Note: the PDK is modified. The flow below ran on ASAP7 with modified .lib files, in which the cells' delays, pin capacitances and power were randomly rescaled. The results are therefore not those of the original ASAP7. The other PDK files (.lef, .gds, wire RC) are unchanged.

==> src/rtl/hs_rx_bank.sv <==
// hs_rx_bank
//   Multi-channel bundled-data handshake receiver. Each of NUM_CH channels
//   synchronises an asynchronous request and captures the bundled data word.
//   It presents the word as a valid/ready stream and acknowledges the remote
//   talker only after the local consumer has accepted the word.
//   MODE 0 = 4-phase return-to-zero, MODE 1 = 2-phase toggle.
//   In 4-phase mode a sticky per-channel err flags a talker that has held req
//   for TIMEOUT cycles after ack was raised.
//
// Ports
//   clk        receive-domain clock
//   reset      synchronous, active-low reset
//   req_in     [NUM_CH]        async request per channel
//   data_in    [NUM_CH*WIDTH]  bundled data, channel i = [i*WIDTH +: WIDTH]
//   ack_out    [NUM_CH]        registered acknowledge to the talker
//   rcv_valid  [NUM_CH]        captured word available
//   rcv_data   [NUM_CH*WIDTH]  captured word, stable while rcv_valid
//   rcv_ready  [NUM_CH]        consumer accepts when rcv_valid & rcv_ready
//   err        [NUM_CH]        sticky ack-phase timeout flag
//   err_clr    [NUM_CH]        clear err (a simultaneous set wins)

module hs_rx_bank #(
  parameter int NUM_CH      = 4,
  parameter int WIDTH       = 8,
  parameter int SYNC_STAGES = 2,
  parameter int MODE        = 0,
  parameter int TIMEOUT     = 255
) (
  input  logic                      clk,
  input  logic                      reset,
  input  logic [NUM_CH-1:0]         req_in,
  input  logic [NUM_CH*WIDTH-1:0]   data_in,
  output logic [NUM_CH-1:0]         ack_out,
  output logic [NUM_CH-1:0]         rcv_valid,
  output logic [NUM_CH*WIDTH-1:0]   rcv_data,
  input  logic [NUM_CH-1:0]         rcv_ready,
  output logic [NUM_CH-1:0]         err,
  input  logic [NUM_CH-1:0]         err_clr
);

  localparam int TW = (TIMEOUT > 0) ? $clog2(TIMEOUT + 1) : 1;
  localparam logic [TW-1:0] TMAX = TW'(TIMEOUT);
  // The timeout only exists in 4-phase mode; 2-phase never enters ACK.
  localparam bit TO_EN = (MODE == 0) && (TIMEOUT != 0);

  typedef enum logic [1:0] {
    ST_IDLE = 2'd0,
    ST_HOLD = 2'd1,
    ST_ACK  = 2'd2
  } state_t;

  for (genvar i = 0; i < NUM_CH; i++) begin : g_ch
    logic [SYNC_STAGES-1:0] sync_q;
    logic                   req_s;
    state_t                 state_q;
    logic                   ack_q;
    logic                   valid_q;
    logic                   err_q;
    logic [WIDTH-1:0]       data_q;
    logic [TW-1:0]          timer_q;
    logic [TW-1:0]          timer_d;
    logic                   new_req;
    logic                   accept;
    logic                   err_set;

    // req_in is only ever observed through this chain.
    assign req_s = sync_q[SYNC_STAGES-1];

    always_ff @(posedge clk) begin
      if (!reset) begin
        sync_q <= '0;
      end else begin
        sync_q <= {sync_q[SYNC_STAGES-2:0], req_in[i]};
      end
    end

    always_comb begin
      new_req = 1'b0;
      if (MODE == 0) begin
        new_req = req_s;
      end else begin
        // 2-phase: a request is pending whenever req and ack disagree.
        new_req = req_s ^ ack_q;
      end
      accept  = valid_q & rcv_ready[i];
      timer_d = (timer_q == TMAX) ? timer_q : timer_q + TW'(1);
      err_set = TO_EN && (state_q == ST_ACK) && (timer_q == TMAX);
    end

    always_ff @(posedge clk) begin
      if (!reset) begin
        state_q <= ST_IDLE;
        ack_q   <= 1'b0;
        valid_q <= 1'b0;
        err_q   <= 1'b0;
        data_q  <= '0;
        timer_q <= '0;
      end else begin
        if (err_set) begin
          err_q <= 1'b1;
        end else if (err_clr[i]) begin
          err_q <= 1'b0;
        end

        case (state_q)
          ST_IDLE: begin
            timer_q <= '0;
            if (new_req) begin
              data_q  <= data_in[i*WIDTH +: WIDTH];
              valid_q <= 1'b1;
              state_q <= ST_HOLD;
            end
          end
          ST_HOLD: begin
            timer_q <= '0;
            if (accept) begin
              valid_q <= 1'b0;
              if (MODE == 0) begin
                ack_q   <= 1'b1;
                state_q <= ST_ACK;
              end else begin
                ack_q   <= ~ack_q;
                state_q <= ST_IDLE;
              end
            end
          end
          ST_ACK: begin
            if (!req_s) begin
              ack_q   <= 1'b0;
              timer_q <= '0;
              state_q <= ST_IDLE;
            end else begin
              // Stays in ACK after a timeout; err is the only consequence.
              timer_q <= timer_d;
            end
          end
          default: begin
            timer_q <= '0;
            state_q <= ST_IDLE;
          end
        endcase
      end
    end

    assign ack_out[i]                  = ack_q;
    assign rcv_valid[i]                = valid_q;
    assign rcv_data[i*WIDTH +: WIDTH]  = data_q;
    assign err[i]                      = err_q;
  end

endmodule

==> config.mk <==
export PLATFORM = asap7
export DESIGN_NAME = hs_rx_bank
export DESIGN_NICKNAME = d
export VERILOG_FILES = /design/src/rtl/hs_rx_bank.sv
export SDC_FILE = /design/constraint.sdc
export NUM_CORES = 1
export LEC_CHECK = 0
export ABC_AREA = 1
export BUFFER_PORTS_ARGS = -buffer_cell BUFx2_ASAP7_75t_R
export CAP_MARGIN = 20
export CORE_MARGIN = 1.2
export CORE_UTILIZATION = 45
export CORNER = TC
export DETAILED_ROUTE_END_ITERATION = 8
export HOLD_SLACK_MARGIN = 15.0
export PLACE_DENSITY = 0.68
export REMOVE_ABC_BUFFERS = 1
export SLEW_MARGIN = 20
export SYNTH_ARGS = -nofsm -noshare
export SYNTH_HDL_FRONTEND = slang
export SYNTH_SLANG_ARGS = --single-unit
export TC_NLDM_LIB_FILES = /design/modified/asap7sc7p5t_AO_RVT_TT_nldm_211120.lib /design/modified/asap7sc7p5t_INVBUF_RVT_TT_nldm_220122.lib /design/modified/asap7sc7p5t_OA_RVT_TT_nldm_211120.lib /design/modified/asap7sc7p5t_SIMPLE_RVT_TT_nldm_211120.lib /design/modified/asap7sc7p5t_SEQ_RVT_TT_nldm_220123.lib
==> constraint.sdc <==
# times in ps, capacitances in fF
create_clock -name clk -period 200 [get_ports clk]
set_input_delay 40 -clock clk [delete_from_list [all_inputs] [get_ports clk]]
set_output_delay 40 -clock clk [all_outputs]
set_load 5 [all_outputs]
==> asap7_excerpts/config.mk <==
# Excerpt of asap7/config.mk
# A value set with ?= is a default, which the design's own settings replace.
export DONT_USE_CELLS          = *x1p*_ASAP7* *xp*_ASAP7*
export DONT_USE_CELLS          += SDF* ICG*
export MIN_ROUTING_LAYER       ?= M2
export MIN_CLK_ROUTING_LAYER   ?= M4
export MAX_ROUTING_LAYER       ?= M7
==> asap7_excerpts/tech.lef <==
# Excerpt of asap7/lef/asap7_tech_1x_201209.lef
LAYER M1
  TYPE ROUTING ;
  DIRECTION VERTICAL ;
  PITCH 0.036 ;
  WIDTH 0.018 ;
END M1
LAYER M2
  TYPE ROUTING ;
  DIRECTION HORIZONTAL ;
  WIDTH 0.018 ;
  PITCH 0.045 0.036 ;
END M2
LAYER M3
  TYPE ROUTING ;
  DIRECTION VERTICAL ;
  PITCH 0.036 ;
  WIDTH 0.018 ;
END M3
LAYER M4
  TYPE ROUTING ;
  DIRECTION HORIZONTAL ;
  PITCH 0.048 ;
  WIDTH 0.024 ;
END M4
LAYER M5
  TYPE ROUTING ;
  DIRECTION VERTICAL ;
  PITCH 0.048 ;
  WIDTH 0.024 ;
END M5
LAYER M6
  TYPE ROUTING ;
  DIRECTION HORIZONTAL ;
  PITCH 0.064 ;
  WIDTH 0.032 ;
END M6
LAYER M7
  TYPE ROUTING ;
  DIRECTION VERTICAL ;
  PITCH 0.064 ;
  WIDTH 0.032 ;
  TYPE ROUTING ;
  DIRECTION VERTICAL ;
END M7
# Excerpt of asap7/lef/asap7sc7p5t_28_R_1x_220121a.lef
SITE asap7sc7p5t
  CLASS CORE ;
  SIZE 0.054 BY 0.270 ;
END asap7sc7p5t
==> asap7_excerpts/setRC.tcl <==
# Excerpt of asap7/setRC.tcl
# kohm/um and fF/um, for estimates until the routed wires are extracted.
set_layer_rc -layer M2 -resistance 4.62311E-02 -capacitance 1.84542E-01
set_layer_rc -layer M3 -resistance 3.63251E-02 -capacitance 1.53955E-01
set_layer_rc -layer M4 -resistance 2.03083E-02 -capacitance 1.89434E-01
set_layer_rc -layer M5 -resistance 1.93005E-02 -capacitance 1.71593E-01
set_layer_rc -layer M6 -resistance 1.18619E-02 -capacitance 1.76146E-01
set_layer_rc -layer M7 -resistance 1.25311E-02 -capacitance 1.47030E-01
set_wire_rc -signal -resistance 3.23151E-02 -capacitance 1.73323E-01
set_wire_rc -clock -resistance 5.13971E-02 -capacitance 1.44549E-01
==> asap7_excerpts/modified/cells.lib <==
/* modified .lib (not the original values) */
/* Excerpt of the modified library that the flow read. It holds, for a selection of cell families,
   the type with the most total area after synthesis (run 1). It also covers part of the worst setup
   path after synthesis (run 1). Some of that path's arcs have their delay table, with only the
   index points near the path's slews and loads. Further tables are examples, with their first few
   index points only. All files have the units and conditions of the first. Everything else is left
   out. */
/* /design/modified/asap7sc7p5t_AO_RVT_TT_nldm_211120.lib (modified) */
library (asap7sc7p5t_AO_RVT_TT_nldm_211120) {
  delay_model : table_lookup;
  capacitive_load_unit (1,ff);
  leakage_power_unit : "1pW";
  time_unit : "1ps";
  voltage_unit : "1V";
  nom_voltage : 0.7;
  lu_table_template (delay_template_7x7_x1) {
    variable_1 : input_net_transition;
    variable_2 : total_output_net_capacitance;
  }
  power_lut_template (power_template_7x7_x1) {
    variable_1 : input_transition_time;
    variable_2 : total_output_net_capacitance;
  }
  cell (AOI211x1_ASAP7_75t_R) {
    area : 0.17496;
    leakage_power () {
      value : 65.6043;
    }
    pin (Y) {
      direction : output;
      function : "(!A1 * !B * !C) + (!A2 * !B * !C)";
      internal_power () {
        related_pin : "C";
        when : "(!A1 * !A2 * !B)";
        rise_power (power_template_7x7_x1) {
          index_1 ("5, 10");
          index_2 ("0.72, 1.44, 2.88");
          values ( \
            "0.185373, 0.187806, 0.189933", \
            "0.18084, 0.183187, 0.186734" \
          );
        }
      }
    }
    pin (A1) {
      direction : input;
      capacitance : 0.763857;
    }
    pin (A2) {
      direction : input;
      capacitance : 0.841704;
    }
    pin (B) {
      direction : input;
      capacitance : 0.819025;
    }
    pin (C) {
      direction : input;
      capacitance : 0.896697;
    }
  }
  cell (AOI21x1_ASAP7_75t_R) {
    area : 0.11664;
    pin (Y) {
      direction : output;
      function : "(!A1 * !B) + (!A2 * !B)";
      timing () {
        related_pin : "A1";
        timing_sense : negative_unate;
        timing_type : combinational;
        cell_fall (delay_template_7x7_x1) {
          index_1 ("10, 20, 40, 80");
          index_2 ("0.36, 0.72");
          values ( \
            "8.9263, 10.0744", \
            "11.4315, 12.9218", \
            "14.6482, 16.7197", \
            "18.8579, 21.6156" \
          );
        }
      }
    }
    pin (A1) {
      direction : input;
      capacitance : 1.03464;
    }
    pin (A2) {
      direction : input;
      capacitance : 0.895859;
    }
    pin (B) {
      direction : input;
      capacitance : 1.05496;
    }
  }
}
/* /design/modified/asap7sc7p5t_INVBUF_RVT_TT_nldm_220122.lib (modified) */
library (asap7sc7p5t_INVBUF_RVT_TT_nldm_211120) {
  lu_table_template (delay_template_7x7_x1) {
    variable_1 : input_net_transition;
    variable_2 : total_output_net_capacitance;
  }
  cell (BUFx12f_ASAP7_75t_R) {
    area : 0.26244;
    leakage_power () {
      value : 540.24;
    }
    pin (Y) {
      direction : output;
      function : "A";
      timing () {
        related_pin : "A";
        timing_sense : positive_unate;
        timing_type : combinational;
        cell_rise (delay_template_7x7_x1) {
          index_1 ("5, 10, 20");
          index_2 ("5.76, 11.52");
          values ( \
            "19.4383, 22.7523", \
            "21.7101, 25.0202", \
            "25.8483, 29.1425" \
          );
        }
      }
    }
    pin (A) {
      direction : input;
      capacitance : 2.08516;
    }
  }
  cell (INVx1_ASAP7_75t_R) {
    area : 0.04374;
    leakage_power () {
      value : 37.8575;
    }
    pin (Y) {
      direction : output;
      function : "!A";
    }
    pin (A) {
      direction : input;
      capacitance : 0.526939;
    }
  }
  cell (INVx2_ASAP7_75t_R) {
    area : 0.05832;
    pin (Y) {
      direction : output;
      function : "!A";
      timing () {
        related_pin : "A";
        timing_sense : negative_unate;
        timing_type : combinational;
        cell_rise (delay_template_7x7_x1) {
          index_1 ("20, 40");
          index_2 ("2.88, 5.76, 11.52");
          values ( \
            "13.6337, 19.1181, 29.5439", \
            "18.4768, 25.5863, 36.4322" \
          );
        }
      }
    }
    pin (A) {
      direction : input;
      capacitance : 1.01389;
    }
  }
}
/* /design/modified/asap7sc7p5t_OA_RVT_TT_nldm_211120.lib (modified) */
library (asap7sc7p5t_OA_RVT_TT_nldm_211120) {
  lu_table_template (delay_template_7x7_x1) {
    variable_1 : input_net_transition;
    variable_2 : total_output_net_capacitance;
  }
  cell (OAI21x1_ASAP7_75t_R) {
    area : 0.11664;
    leakage_power () {
      value : 75.6459;
    }
    pin (Y) {
      direction : output;
      function : "(!A1 * !A2) + (!B)";
      timing () {
        related_pin : "A1";
        timing_sense : negative_unate;
        timing_type : combinational;
        cell_rise (delay_template_7x7_x1) {
          index_1 ("5, 10, 20");
          index_2 ("0.72, 1.44, 2.88");
          values ( \
            "17.3571, 22.1448, 31.6465", \
            "19.9056, 24.7414, 34.3031", \
            "25.1919, 30.2786, 39.8736" \
          );
        }
      }
    }
    pin (A1) {
      direction : input;
      capacitance : 0.934416;
    }
    pin (A2) {
      direction : input;
      capacitance : 0.800097;
    }
    pin (B) {
      direction : input;
      capacitance : 1.05058;
    }
  }
}
/* /design/modified/asap7sc7p5t_SIMPLE_RVT_TT_nldm_211120.lib (modified) */
library (asap7sc7p5t_SIMPLE_RVT_TT_nldm_211120) {
  lu_table_template (delay_template_7x7_x1) {
    variable_1 : input_net_transition;
    variable_2 : total_output_net_capacitance;
  }
  power_lut_template (power_template_7x7_x1) {
    variable_1 : input_transition_time;
    variable_2 : total_output_net_capacitance;
  }
  cell (AND3x1_ASAP7_75t_R) {
    area : 0.08748;
    leakage_power () {
      value : 48.3648;
    }
    pin (Y) {
      direction : output;
      function : "(A * B * C)";
      timing () {
        related_pin : "A";
        timing_sense : positive_unate;
        timing_type : combinational;
        cell_rise (delay_template_7x7_x1) {
          index_1 ("5, 10, 20");
          index_2 ("0.72, 1.44, 2.88");
          values ( \
            "30.6645, 35.9598, 45.0159", \
            "32.4786, 37.8402, 46.7922", \
            "36.4911, 41.6986, 50.7388" \
          );
        }
      }
    }
    pin (A) {
      direction : input;
      capacitance : 0.524882;
    }
    pin (B) {
      direction : input;
      capacitance : 0.492183;
    }
    pin (C) {
      direction : input;
      capacitance : 0.491538;
    }
  }
  cell (NAND2x1_ASAP7_75t_R) {
    area : 0.08748;
    leakage_power () {
      value : 72.9884;
    }
    pin (Y) {
      direction : output;
      function : "(!A) + (!B)";
      timing () {
        related_pin : "A";
        timing_sense : negative_unate;
        timing_type : combinational;
        cell_rise (delay_template_7x7_x1) {
          index_1 ("10, 20, 40");
          index_2 ("2.88, 5.76, 11.52");
          values ( \
            "21.1254, 32.7102, 55.7675", \
            "24.834, 36.4182, 59.4726", \
            "32.4667, 44.1588, 66.9596" \
          );
        }
      }
    }
    pin (A) {
      direction : input;
      capacitance : 0.782245;
    }
    pin (B) {
      direction : input;
      capacitance : 0.782361;
    }
  }
  cell (NOR2x1_ASAP7_75t_R) {
    area : 0.08748;
    leakage_power () {
      value : 40.2108;
    }
    pin (Y) {
      direction : output;
      function : "(!A * !B)";
      timing () {
        related_pin : "A";
        timing_sense : negative_unate;
        timing_type : combinational;
        cell_fall (delay_template_7x7_x1) {
          index_1 ("40, 80");
          index_2 ("1.44, 2.88, 5.76");
          values ( \
            "20.6705, 26.3811, 35.5175", \
            "27.644, 35.5305, 47.783" \
          );
        }
      }
      internal_power () {
        related_pin : "B";
        rise_power (power_template_7x7_x1) {
          index_1 ("5, 10");
          index_2 ("0.72, 1.44, 2.88");
          values ( \
            "0.223519, 0.2279, 0.231048", \
            "0.216433, 0.223173, 0.225043" \
          );
        }
      }
    }
    pin (A) {
      direction : input;
      capacitance : 0.89121;
    }
    pin (B) {
      direction : input;
      capacitance : 0.90529;
    }
  }
  cell (NOR2x2_ASAP7_75t_R) {
    area : 0.1458;
    pin (Y) {
      direction : output;
      function : "(!A * !B)";
      timing () {
        related_pin : "A";
        timing_sense : negative_unate;
        timing_type : combinational;
        cell_fall (delay_template_7x7_x1) {
          index_1 ("40, 80");
          index_2 ("2.88, 5.76, 11.52");
          values ( \
            "20.5957, 26.3142, 35.524", \
            "27.5073, 35.4717, 47.7512" \
          );
        }
      }
    }
    pin (A) {
      direction : input;
      capacitance : 1.7184;
    }
    pin (B) {
      direction : input;
      capacitance : 1.82524;
    }
  }
  cell (XNOR2x2_ASAP7_75t_R) {
    area : 0.16038;
    leakage_power () {
      value : 167.941;
    }
    pin (Y) {
      direction : output;
      function : "(A * B) + (!A * !B)";
      timing () {
        related_pin : "A";
        timing_sense : positive_unate;
        timing_type : combinational;
        when : "B";
        cell_rise (delay_template_7x7_x1) {
          index_1 ("5, 10");
          index_2 ("1.44, 2.88, 5.76");
          values ( \
            "29.0473, 33.9495, 42.368", \
            "30.5789, 35.4804, 43.9006" \
          );
        }
      }
    }
    pin (A) {
      direction : input;
      capacitance : 0.914296;
    }
    pin (B) {
      direction : input;
      capacitance : 0.883927;
    }
  }
}
/* /design/modified/asap7sc7p5t_SEQ_RVT_TT_nldm_220123.lib (modified) */
library (asap7sc7p5t_SEQ_RVT_TT_nldm_220123) {
  lu_table_template (delay_template_7x7) {
    variable_1 : input_net_transition;
    variable_2 : total_output_net_capacitance;
  }
  power_lut_template (passive_power_template_7x1) {
    variable_1 : input_transition_time;
  }
  cell (DFFHQNx1_ASAP7_75t_R) {
    area : 0.2916;
    leakage_power () {
      value : 179.195;
    }
    pin (QN) {
      direction : output;
      function : "IQN";
      timing () {
        related_pin : "CLK";
        timing_sense : non_unate;
        timing_type : rising_edge;
        cell_rise (delay_template_7x7) {
          index_1 ("5, 10, 20");
          index_2 ("2.88, 5.76, 11.52");
          values ( \
            "63.8735, 78.1127, 103.402", \
            "65.7277, 79.965, 105.254", \
            "69.2147, 83.453, 108.742" \
          );
        }
      }
    }
    pin (CLK) {
      direction : input;
      capacitance : 0.450999;
      internal_power () {
        when : "(!D * !QN)";
        fall_power (passive_power_template_7x1) {
          index_1 ("5, 10");
          values ( \
            "0.579575, 0.576109" \
          );
        }
      }
    }
    pin (D) {
      direction : input;
      capacitance : 0.530881;
    }
    ff (IQN,IQNN) {
      clocked_on : "CLK";
      next_state : "!D";
    }
  }
}
Results with the modified .lib:
# Word level (Yosys, flattened, before mapping)

Index checks and enable logic that the tools add are counted.

Multiplexer cells: 48
Bitwise gates (word level): 4
Reduce and logical (&&, ||, !) cells: 40
Equality and inequality tests: 24
Add/sub/neg operators: 4

Operators with widths:

| kind                                                                   | count |
|---|---|
| 3-bit AND reduction                                                    | 16 |
| 8-bit by 1-bit adder with 8-bit output (second input constant)         | 4 |
| 8-bit equality test (second input constant)                            | 4 |
| 1-bit two-way mux                                                      | 24 |
| 2-bit two-way mux                                                      | 12 |
| 2-bit != test (second input constant)                                  | 12 |
| 2-bit one-hot mux with 3 select lines                                  | 4 |
| 2-bit nonzero test                                                     | 12 |
| 1-bit one-hot mux with 2 select lines                                  | 8 |
| 2-bit by 1-bit equality test with 1-bit output (second input constant) | 4 |
| 2-bit equality test (second input constant)                            | 4 |
| 2-bit logical NOT                                                      | 4 |
| 2-bit AND reduction                                                    | 4 |
| 1-bit AND                                                              | 4 |
| 1-bit logical AND                                                      | 4 |

Logic and storage cells: 148
Bits in registers: 92
Output and inout port bits: 44
Input port bits: 46

# Depth between registers and ports, before layout

Gate-level depths: netlist (run 1).

Word-level depth: 3
Depth in mapped cells: 6
Gate-level depth less buffers: 6

# Least setup slack after synthesis (run 1)

OpenSTA, ideal clock, no wires.

Path type: register to register
Start: register g_ch[0].timer_q[0]
End: register g_ch[0].timer_q[2]
Arrival: 171.9 ps
Setup time: 8.7 ps
Setup slack: 19.4 ps
Clock period less this slack: 180.6 ps
Data required time: 191.3 ps
Stages on the path, launching flop included: 6
Buffers on the path: 0
Cell sequence: DFFHQNx1 -> NOR2x2 -> NAND2x1 -> NOR2x1 -> INVx2 -> AOI21x1

Word-level cells in the longest chain between the ends: 1
Elaborated cells between the ends (all ways): 2
Those cells by class: 1 x add/sub; 1 x eq/ne

RTL lines:

| what                                                                                 | line | RTL |
|---|---|---|
| start, declared                                                                      | 60   | `logic [TW-1:0] timer_q;` |
| start signal, assigned                                                               | 134  | `timer_q <= timer_d;` |
| 8-bit by 1-bit adder with 8-bit output / 8-bit equality test (equally long branches) | 86   | `timer_d = (timer_q == TMAX) ? timer_q : timer_q + TW'(1);` |

Several ways; a longest one is shown, not always the timed one.
A chain may end at the register's enable or synchronous reset.

# Worst setup path in the final report (run 1)

Start: register g_ch[1].data_q[1]
End: output port rcv_data[9]

RTL lines:

| what                   | line | RTL |
|---|---|---|
| start, declared        | 59   | `logic [WIDTH-1:0] data_q;` |
| start signal, assigned | 109  | `data_q <= data_in[i*WIDTH +: WIDTH];` |
| end, declared          | 35   | `output logic [NUM_CH*WIDTH-1:0] rcv_data,` |

No word-level cell between the ends.

# Cells and area after synthesis (run 1), for the excerpt's cell types

Instances and area:

| cell type        | count | total area (um^2) |
|---|---|---|
| DFFHQNx1         | 92    | 26.827 |
| NOR2x1           | 81    | 7.086 |
| AOI211x1         | 35    | 6.124 |
| AOI21x1          | 41    | 4.782 |
| INVx1            | 106   | 4.636 |
| NAND2x1          | 49    | 4.287 |
| BUFx12f          | 9     | 2.362 |
| XNOR2x2          | 4     | 0.642 |
| INVx2            | 9     | 0.525 |
| OAI21x1          | 4     | 0.467 |
| NOR2x2           | 3     | 0.437 |
| AND3x1           | 1     | 0.087 |
| other types (10) | 59    | 8.136 |
| total            | 493   | 66.397 |

# Worst setup path after synthesis (run 1), arc by arc

OpenSTA, ideal clock, no wires.

Path type: register to register
Launch clock arrival: 0.0 ps

Arcs:

| cell type | timing arc | edge in and out | input slew (ps) | load (fF) | arc delay (ps) |
|---|---|---|---|---|---|
| DFFHQNx1  | CLK to QN  | rise to rise    | 0.0             | 3.09      | 63.1 |
| NOR2x2    | A to Y     | rise to fall    | 41.6            | 4.56      | 24.3 |
| NAND2x1   | A to Y     | fall to rise    | 25.9            | 4.24      | 32.6 |
| NOR2x1    | A to Y     | rise to fall    | 46.1            | 1.80      | 23.2 |
| INVx2     | A to Y     | fall to rise    | 24.1            | 3.84      | 16.6 |
| AOI21x1   | A1 to Y    | rise to fall    | 20.3            | 0.53      | 12.2 |

Arrival: 171.9 ps
Data required time: 191.3 ps
Setup slack: 19.4 ps

Results with the modified .lib:
==> flow_summary.toml, run 1 <==
[critical_path]
critPathArrivalTime_ps = 195
cpPeakStageDelay_ps = 65
cp.required_ps = 160
end_kind = "primary output"
path_buf_inv = 2
path_cells = "INVx1 -> BUFx6f"
cp_slowest_cell = "DFFHQNx1"
worstSetupStartpointType = "flip-flop"
critPathKind = "reg -> out"
critPathTopFamily = "flip-flops"
path_max_fanout = 2

[layout]
stdcell_area_um2 = 92.42
drive_gt1_frac = 0.4368
n_antenna_cell = 0
final_util = 0.6432
fillCellCount = 661
final_cell_count_no_fill = 848
area_growth_pct = 39.20
fin_nets = 802

[detailed_routing]
drtIter0Drc = 78
vias = 4797
via_per_inst = 5.657
drc = 0
wirelength_mm = 1.327
post_drt_wl_per_cell_um = 1.565
antenna_left = 0
drt-pass1-iter-count = 4

[die]
die_x_um = 14.55
fp-row-count = 44
die_h_um = 14.55
die-area_um2 = 211.6
start_util = 0.4621
fp.coreArea_um2 = 143.7
io-pin-count = 90

[synth]
ys_types = 22
synth_area_um2 = 66.40
ys_ff_latch = 92
synth_xor_area_frac = 0.01932
avgSynthCellArea_um2 = 0.1347
synth-seq-area-share = 0.4040
synth_comb_area_leader = "simple AND/OR/NAND/NOR gates"
postSynthCellCount = 493
yosys.area_share.simple = 0.2659
synth_fa_ha_area_frac = 0
synthFlopType = "DFFHQNx1"
async_flop_share = 0
yosys_warnings = 1
synth_compound_area_frac = 0.1792

[clocking]
cts-root-buf = "BUFx4"
htreeDepth = 3
clock_latency_ps = 84
clk_pin_slew_ps = 36
cts_tree = "done"
cts.sinks = 92
ctsLongestPathBuffers = 2
cts_buffers = 9

[job]
cap_violations = 0

[pwr]
intPower_uw = 712.6
seq_power_share = 0.590
p_sw_uw = 263.5
comb_power_share = 0.157
p_leak_uw = 0.06388
ir_worst_vdd_v = 0.003611
p_sw_frac = 0.2699
p_per_area_mw_per_mm2 = 10560
p_clk_frac = 0.253

[global_routing]
grt_max_degree = 48
grtUsagem2 = 0.1484
grt_use_m3 = 0.1443
grt_pass1_wl_mm = 2.024
use_m4 = 0.03124
grt_pass1_vias = 4690
busiest_layer = "M2"
track_usage = 0.07272
grt_overflow_total = 0

[timing]
period_share = 1.177
finalSetupViolCount = 45
setup_slack_ps = -35.49
worst_pin_slew_ps = 103.9
skew_ps = 6.710
finalMaxSlewViolations = 0
max_freq_ghz = 4.246
period_minus_slack_ps = 235.5
hold_violations = 0
timing.slew.headroom = 0.6752
grt_setup_unrepaired = "yes"

[placement]
dp.cells = 660
dp_hpwl_um = 770.9
pre_cts_ws_ps = 1.016
placed_area_um2 = 73.29
gp_congestion = 0.5236
io_buffer_count = 89

[outcome]
violations = "negative setup slack"
status = "complete, but fails checks"

[min_path]
hold_class = "in -> reg"
[synthesized netlist by cell type (6+ instances only)]
cell,n,share of area
NOR2x1,81,0.11
NAND2x2,6,0.013
AOI211x1,35,0.092
DFFHQNx1,92,0.40
NAND2x1,49,0.065
AOI21x1,41,0.072
NAND3x1,13,0.031
BUFx12f,9,0.036
AO21x1,6,0.0079
INVx2,9,0.0079
BUFx2,12,0.013
NOR3x1,12,0.029
INVx1,106,0.070
[layout make-up]
| class | count | area [um2] | share of cell area |
|---|---|---|---|
| clock buffers | 13 | 1.254 | 0.01357 |
| clock inverters | 2 | 0.1604 | 0.001735 |
| inverters | 116 | 5.380 | 0.05821 |
| multi-input cells | 268 | 31.77 | 0.3437 |
| flip-flops and latches | 92 | 26.87 | 0.2907 |
| well taps | 88 | 2.566 | 0.02776 |
| repair buffers | 269 | 24.42 | 0.2642 |
[tightest hold or removal path: stages]
cell and delay, ps:
BUFx2 17, BUFx2 24, INVx1 10, OAI21x1 21, AOI21x1 10
[layout by cell type, fill, tap and decap left out, types with 3 or more instances in the layout]
cell type    n
NOR2x2       4
OAI21x1      4
DFFHQNx1    89
INVx2       17
XNOR2x2      4
AO21x1       6
BUFx2      142
NAND2x1     49
AOI211x1    35
NOR3x1      12
XOR2x2       4
NAND3x2      3
INVx1       98
BUFx4        9
NAND2x2     12
NOR2x1      80
DFFHQNx2     3
BUFx3       80
BUFx6f      50
AOI21x1     41
NAND3x1     13
[power groups by stage]
stage	Combinational (uW)	Clock, uW	Sequential (uW)
after floorplan	56.4	0	599
after global placement	89.0	0	600
after detailed placement	89.6	0	600
after CTS	139	248	574
after global routing	160	264	576
final	153	247	576
[flip-flops by register name, indices dropped and copies added (netlist names)]
name	count
g_ch.data_q	32
g_ch.timer_q	32
g_ch.state_q	8
g_ch.sync_q	8
g_ch.ack_q	4
g_ch.err_q	4
g_ch.valid_q	4
[cell families (layout without fill, tap and decap cells)]
| kind of cell | Yosys count | after routing |
|---|---|---|
| and+or+nand+nor | 168 | 174 |
| AOI/OAI and AO/OA | 86 | 86 |
| DFF | 92 | 92 |
| xor gates and xnor gates | 8 | 8 |
| buffers and inverters | 139 | 400 |
[through the flow]
stage / TNS (ps) / total power, uW / hold slack, ps
after floorplan: 0 / 655.7 / 40.26
after global placement: 0 / 689.4 / 50.36
after detailed placement: 0 / 690.0 / 50.68
after CTS: -1210 / 961.1 / 16.09
after global routing: -1651 / 1000 / 15.47
final: -1182 / 976.2 / 17.20
[path summary, 6_finish.rpt]
kind	cells past startpoint	end	startpoint	slack, ps
max	2	rcv_data[9]	g_ch[1].data_q[1]$_SDFFE_PN0P_	-35
min	5	g_ch[0].state_q[0]$_SDFFE_PN0P_	rcv_ready[0]	17
max reg2reg	6	g_ch[0].timer_q[6]$_SDFFE_PN0N_	g_ch[0].state_q[0]$_SDFFE_PN0P_	-10
min reg2reg	1	g_ch[3].sync_q[1]$_SDFF_PN0_	g_ch[3].sync_q[0]$_SDFF_PN0_	47
[routing by layer]
| layer | routed length (um) | up-vias |
|---|---|---|
| M1 | - | 2022 |
| M2 | 488 | 2480 |
| M3 | 658 | 230 |
| M4 | 121 | 65 |
| M5 | 58 | 0 |
| M6 | 0 | 0 |
| M7 | 0 | - |
[repair_timing]
action	in CTS	in global routing
hold buffers	93	1
setup endpoints to repair	59	93
setup buffers	39	34
gates resized for setup	98	10
hold endpoints to repair	56	1
pin swaps	3	5
gates cloned	0	6
No activity file was read; power rests on OpenSTA's default activity.
==> run 2, diff against run 1 <==
ABC_AREA = unset   (was 1)
PLACE_DENSITY = 0.69   (was 0.68)
Results with the modified .lib:
==> run 2 against run 1 <==
  * The run still ends with negative setup slack unresolved
  * Clock power barely moved
  * First-iteration DRC count up 19%
  * Synthesized cell count is 7.7% lower
  * Sequential share of layout area is 3.0 points higher
  * Critical endpoint is now g_ch[1].timer_q[6]$_SDFFE_PN0N_
==> flow_summary.toml, run 2 <==
[global_routing]
track_usage = 0.07859
grt_max_degree = 19
grt_pass1_wl_mm = 1.985
grt_pass1_vias = 4562
grt_overflow_total = 0

[synth]
async_flop_share = 0
synth_area_um2 = 57.46
yosys_warnings = 1
postSynthCellCount = 455
synth_area_leaders = "DFFHQNx1 47%, OA211x2 8.1%, BUFx2 7.6%"
synth-seq-area-share = 0.4669
avgSynthCellArea_um2 = 0.1263
ys_types = 22
synth.most_common_cell = "DFFHQNx1"
ys_ff_latch = 92
yosysTopAreaCell = "DFFHQNx1"
synthFlopType = "DFFHQNx1"
ys_top_cells_by_count = "92 x DFFHQNx1, 68 x INVx1, 60 x BUFx2"
synth.top_cell.area_share = 0.4669

[timing]
worst_pin_slew_ps = 62.43
max_freq_ghz = 3.800
finalSetupViolCount = 122
skew_ps = 4.909
timing.slew.headroom = 0.8049
finalMaxSlewViolations = 0
hold_violations = 0
setup_slack_ps = -63.17
grt_setup_unrepaired = "yes"
period_share = 1.316
period_minus_slack_ps = 263.2
setup-tns-final_ps = -4267

[detailed_routing]
post_drt_wl_per_cell_um = 1.614
via_per_inst = 6.028
wirelength_mm = 1.249
antenna_left = 0
drtIter0Drc = 93
vias = 4666
drc = 0
drt-pass1-iter-count = 4

[clocking]
ctsLongestPathBuffers = 2
cts.sinks = 92
cts_buffers = 9
htreeDepth = 3
cts_tree = "done"
clock_latency_ps = 83
clk_pin_slew_ps = 34
cts-root-buf = "BUFx4"

[layout]
fillCellCount = 596
fin_nets = 733
top_regs = "g_ch.data_q: 32 flops, g_ch.timer_q: 32 flops"
stdcell_area_um2 = 83.72
n_antenna_cell = 0
layout_common_cells = "145 x BUFx3, 95 x BUFx2, 92 x DFFHQNx1"
drive_gt1_frac = 0.5853
final_common_cell = "BUFx3"
area_growth_pct = 45.70

[die]
io-pin-count = 90
die_x_um = 13.70
fp.coreArea_um2 = 124.3
start_util = 0.4621
die-area_um2 = 187.7
fp-row-count = 41
die_h_um = 13.70

[critical_path]
path_cells = "OR4x2 -> OR3x1 -> OR3x1 -> AND3x2"
cpMostUsedCell = "OR3x1"
critPathKind = "reg -> reg"
end_kind = "flip-flop"
path_buf_inv = 0
cp_slowest_cell = "OR4x2"
critPathTopFamily = "simple AND/OR/NAND/NOR gates"
cp.required_ps = 282
cpPeakStageDelay_ps = 72
critPathArrivalTime_ps = 345
worstSetupStartpointType = "flip-flop"
path_max_fanout = 4

[placement]
gp_congestion = 0.5384
io_buffer_count = 89
pre_cts_ws_ps = -62.75
dp_hpwl_um = 754.3
placed_area_um2 = 67.77

[job]
cap_violations = 0

[pwr]
ir_worst_vdd_v = 0.006532
p_per_area_mw_per_mm2 = 11560
power.total_uw = 968.0
p_leak_uw = 0.06633

[min_path]
hold_class = "in -> reg"

[outcome]
violations = "negative setup slack"
status = "complete, but fails checks"
[run 2: changes by cell type in the layout (fill, tap and decap cells not counted), sizes merged, moves of 18 or more]
cell | previous run | this run
OR3 | 0 | 25
AOI211 | 35 | 0
INV | 118 | 73
NOR2 | 84 | 20
AOI21 | 41 | 2
BUF | 282 | 300
OA211 | 0 | 40
NAND2 | 61 | 43
[run 2: area by class of cell]
cell class	count	area [um2]	share of cell area
Sequential cell	92	26.83	0.3204
Timing Repair Buffer	289	26.83	0.3204
Clock inverter	5	0.3937	0.004702
Clock buffer	11	1.108	0.01324
Inverter	68	3.149	0.03762
Tap cell	82	2.391	0.02856
Multi-Input combinational cell	227	23.02	0.2750
[run 2: worst paths after layout]
check	startpoint	endpoint	slack [ps]	depth (start not counted)
setup reg to reg	g_ch[1].timer_q[2]$_SDFFE_PN0N_	g_ch[1].timer_q[6]$_SDFFE_PN0N_	-63	4
hold / removal	err_clr[0]	g_ch[0].err_q$_SDFFE_PN0P_	22	5
hold reg to reg	g_ch[3].sync_q[0]$_SDFF_PN0_	g_ch[3].sync_q[1]$_SDFF_PN0_	49	1
setup / recovery	g_ch[1].timer_q[2]$_SDFFE_PN0N_	g_ch[1].timer_q[6]$_SDFFE_PN0N_	-63	4
[run 2: kinds of logic (layout without fill, tap and decap cells)]
| kind of cell | after synthesis | after routing | share of synthesized area |
|---|---|---|---|
| AND/OR/NAND/NOR | 139 | 141 | 0.2190 |
| flip-flops | 92 | 92 | 0.4669 |
| AO/OA/AOI/OAI | 82 | 82 | 0.1578 |
| XOR/XNOR | 4 | 4 | 0.01116 |
| buffers and inverters | 138 | 373 | 0.1451 |
[run 2: stage by stage]
stage | cells | hold WS, ps | util
CTS | 752 | 18.78 | 0.6538
finish | 774 | 21.92 | 0.6733
floorplan | 385 | 47.06 | -
detailed placement | 631 | 50.42 | 0.5450
global placement | 631 | 50.21 | 0.5450
global route | 774 | 16.95 | 0.6733
[run 2: per-layer routing]
layer	share of wire	GRT usage	wire length, um	up-vias
M1	-	-	-	1919
M2	0.36	0.1552	449	2434
M3	0.52	0.1656	649	232
M4	0.063	0.02173	79	81
M5	0.056	0.04061	70	0
M6	0	0	0	0
M7	0	0	0	-
[run 2: power by group]
group	internal, uW	total [uW]	leakage (uW)	switching [uW]
clock network	74.3	249	0.00117	175
registers	565	573	0.0159	8.37
logic	74.9	146	0.0493	70.8
total	714	968	0.0663	254
[run 2: timing repair]
item,in CTS,in global routing
hold buffers,49,0
gates cloned,7,3
setup buffers,49,21
gates resized for setup,108,15
pin swaps,47,21
endpoints found under the hold margin,44,0
endpoints found under the setup margin,123,125
[run 2: worst min-delay path, cell delays in order]
cell,delay [ps]
BUFx2,17
BUFx2,21
INVx1,5
AO32x1,17
AND2x2,25
==> run 3, diff against run 2 <==
PLACE_DENSITY = 0.67   (was 0.69)
Results with the modified .lib:
==> run 3 against run 2 <==
  * The run still ends with negative setup slack unresolved
  * Clock power up 11%
  * Combinational power shrank 4%
  * First-iteration DRC count is 59% lower
  * Count of clock-buffer cells in the layout increased by 1
  * Critical path type unchanged
  * Largest cell class unchanged
==> flow_summary.toml, run 3 (synthesis gave the netlist of run 2 again) <==
[outcome]
status = "complete, but fails checks"
violations = "negative setup slack"

[timing]
max_freq_ghz = 3.726
hold_violations = 0
timing.slew.headroom = 0.7838
period_minus_slack_ps = 268.4
whs_ps = 24.71
finalMaxSlewViolations = 0
worst_pin_slew_ps = 69.18
skew_ps = 5.268
setup-tns-final_ps = -4216
setup_slack_ps = -68.36
finalSetupViolCount = 122
grt_setup_unrepaired = "yes"
period_share = 1.342

[placement]
dp_hpwl_um = 767.1
dp.cells = 631
gp_congestion = 0.5395
io_buffer_count = 89

[die]
fp-row-count = 41
io-pin-count = 90
die-area_um2 = 187.7
fp.coreArea_um2 = 124.3
die_h_um = 13.70
die_x_um = 13.70
start_util = 0.4621

[layout]
n_antenna_cell = 0
final_cell_count_no_fill = 750
layout_common_cells = "124 x BUFx3, 95 x BUFx2, 92 x DFFHQNx1"
fillCellCount = 604
area_growth_pct = 42.17
final_common_cell = "BUFx3"
fin_nets = 709
top_regs = "g_ch.data_q: 32 flops, g_ch.timer_q: 32 flops"
final_util = 0.6570
drive_gt1_frac = 0.5689

[pwr]
comb_power_share = 0.141
p_sw_frac = 0.2516
p_leak_uw = 0.06388
seq_power_share = 0.579
p_per_area_mw_per_mm2 = 12130
p_sw_uw = 249.2
power.total_uw = 990.6
intPower_uw = 741.3
p_clk_frac = 0.280
ir_worst_vdd_v = 0.007123

[critical_path]
path_max_fanout = 5
endpoint = "g_ch[2].timer_q[6]$_SDFFE_PN0N_"
r2r_cells = 4
worstSetupStartpoint = "g_ch[2].timer_q[1]$_SDFFE_PN0N_"
critPathKind = "reg -> reg"
worstSetupStartpointType = "flip-flop"
end_kind = "flip-flop"
r2r-start = "g_ch[2].timer_q[1]$_SDFFE_PN0N_"
critPathArrivalTime_ps = 349
rrSetupSlack_ps = -68
reg2reg_to = "g_ch[2].timer_q[6]$_SDFFE_PN0N_"
cp.required_ps = 280

[clocking]
cts_buffers = 9
cts.sinks = 92
clock_latency_ps = 83
clk_pin_slew_ps = 33
cts-root-buf = "BUFx4"
ctsLongestPathBuffers = 2
htreeDepth = 3
cts_tree = "done"

[detailed_routing]
drt-pass1-iter-count = 3
post_drt_wl_per_cell_um = 1.595
drtIter0Drc = 38
via_per_inst = 6.000
drc = 0
wirelength_mm = 1.196
antenna_left = 0
vias = 4500

[global_routing]
grt_pass1_wl_mm = 1.904
grt_pass1_vias = 4532
grt_overflow_total = 0
grt_max_degree = 18
track_usage = 0.07567

[min_path]
hold_class = "in -> reg"

[job]
cap_violations = 0
run 3: changes by cell type in the layout (fill, tap and decap cells not counted), sizes merged:
| cell | change |
|---|---|
| BUF | -21 |
| INV | -1 |
| AND4 | -2 |
run 3: critical path, stage by stage, from the launching register on:
cell and delay [ps]:
DFFHQNx1 63, OR4x1 73, OR3x1 60, OR3x1 44, AND3x1 25
run 3: power by group through the flow:
stage               clock network (uW)  logic [uW]  registers (uW)
floorplan                            0        55.1             598
global placement                     0        94.1             598
detailed placement                   0        94.9             598
CTS                                283         133             573
global route                       298         147             574
finish                             277         140             573
run 3: cell type report:
| type | count | area, um2 | share of cell area |
|---|---|---|---|
| clock inverters | 4 | 0.3062 | 0.003748 |
| repair buffers | 267 | 24.92 | 0.3050 |
| multi-input cells | 225 | 22.58 | 0.2765 |
| inverters | 68 | 3.164 | 0.03873 |
| clock buffers | 12 | 1.502 | 0.01838 |
| well taps | 82 | 2.391 | 0.02927 |
| flip-flops and latches | 92 | 26.83 | 0.3284 |
run 3: worst min path at each step:
stage / startpoint / end / slack, ps / cells after the start
after floorplan: reset / g_ch[1].state_q[0]$_SDFFE_PN0P_ / 47 / 1
after global placement: g_ch[2].sync_q[0]$_SDFF_PN0_ / g_ch[2].sync_q[1]$_SDFF_PN0_ / 50 / 1
after detailed placement: g_ch[2].sync_q[0]$_SDFF_PN0_ / g_ch[2].sync_q[1]$_SDFF_PN0_ / 50 / 1
after CTS: err_clr[3] / g_ch[3].err_q$_SDFFE_PN0P_ / 21 / 5
after global routing: err_clr[1] / g_ch[1].err_q$_SDFFE_PN0P_ / 18 / 5
final: err_clr[1] / g_ch[1].err_q$_SDFFE_PN0P_ / 25 / 5
run 3: per-layer routing:
metal | part of all wire | vias up | wire length, um | GRT usage
M1 | - | 1865 | - | -
M2 | 0.36 | 2336 | 425 | 0.1443
M3 | 0.51 | 232 | 615 | 0.1615
M4 | 0.075 | 67 | 90 | 0.02463
M5 | 0.054 | 0 | 65 | 0.03847
M6 | 0 | 0 | 0 | 0
M7 | 0 | - | 0 | 0
run 3: what timing repair did:
item,4_1_cts,5_1_grt
hold buffers,48,0
cloned,4,0
resized for setup,102,13
hold endpoints to repair,43,0
pin swaps,34,27
setup buffers,37,17
setup endpoints to repair,122,125
run 3: through the flow:
step,setup slack [ps],instance area (um2)
after floorplan,-80.87,52.09
after global placement,-60.86,67.77
after detailed placement,-63.61,67.77
after CTS,-68.81,79.97
after global routing,-73.88,81.69
final,-68.36,81.69
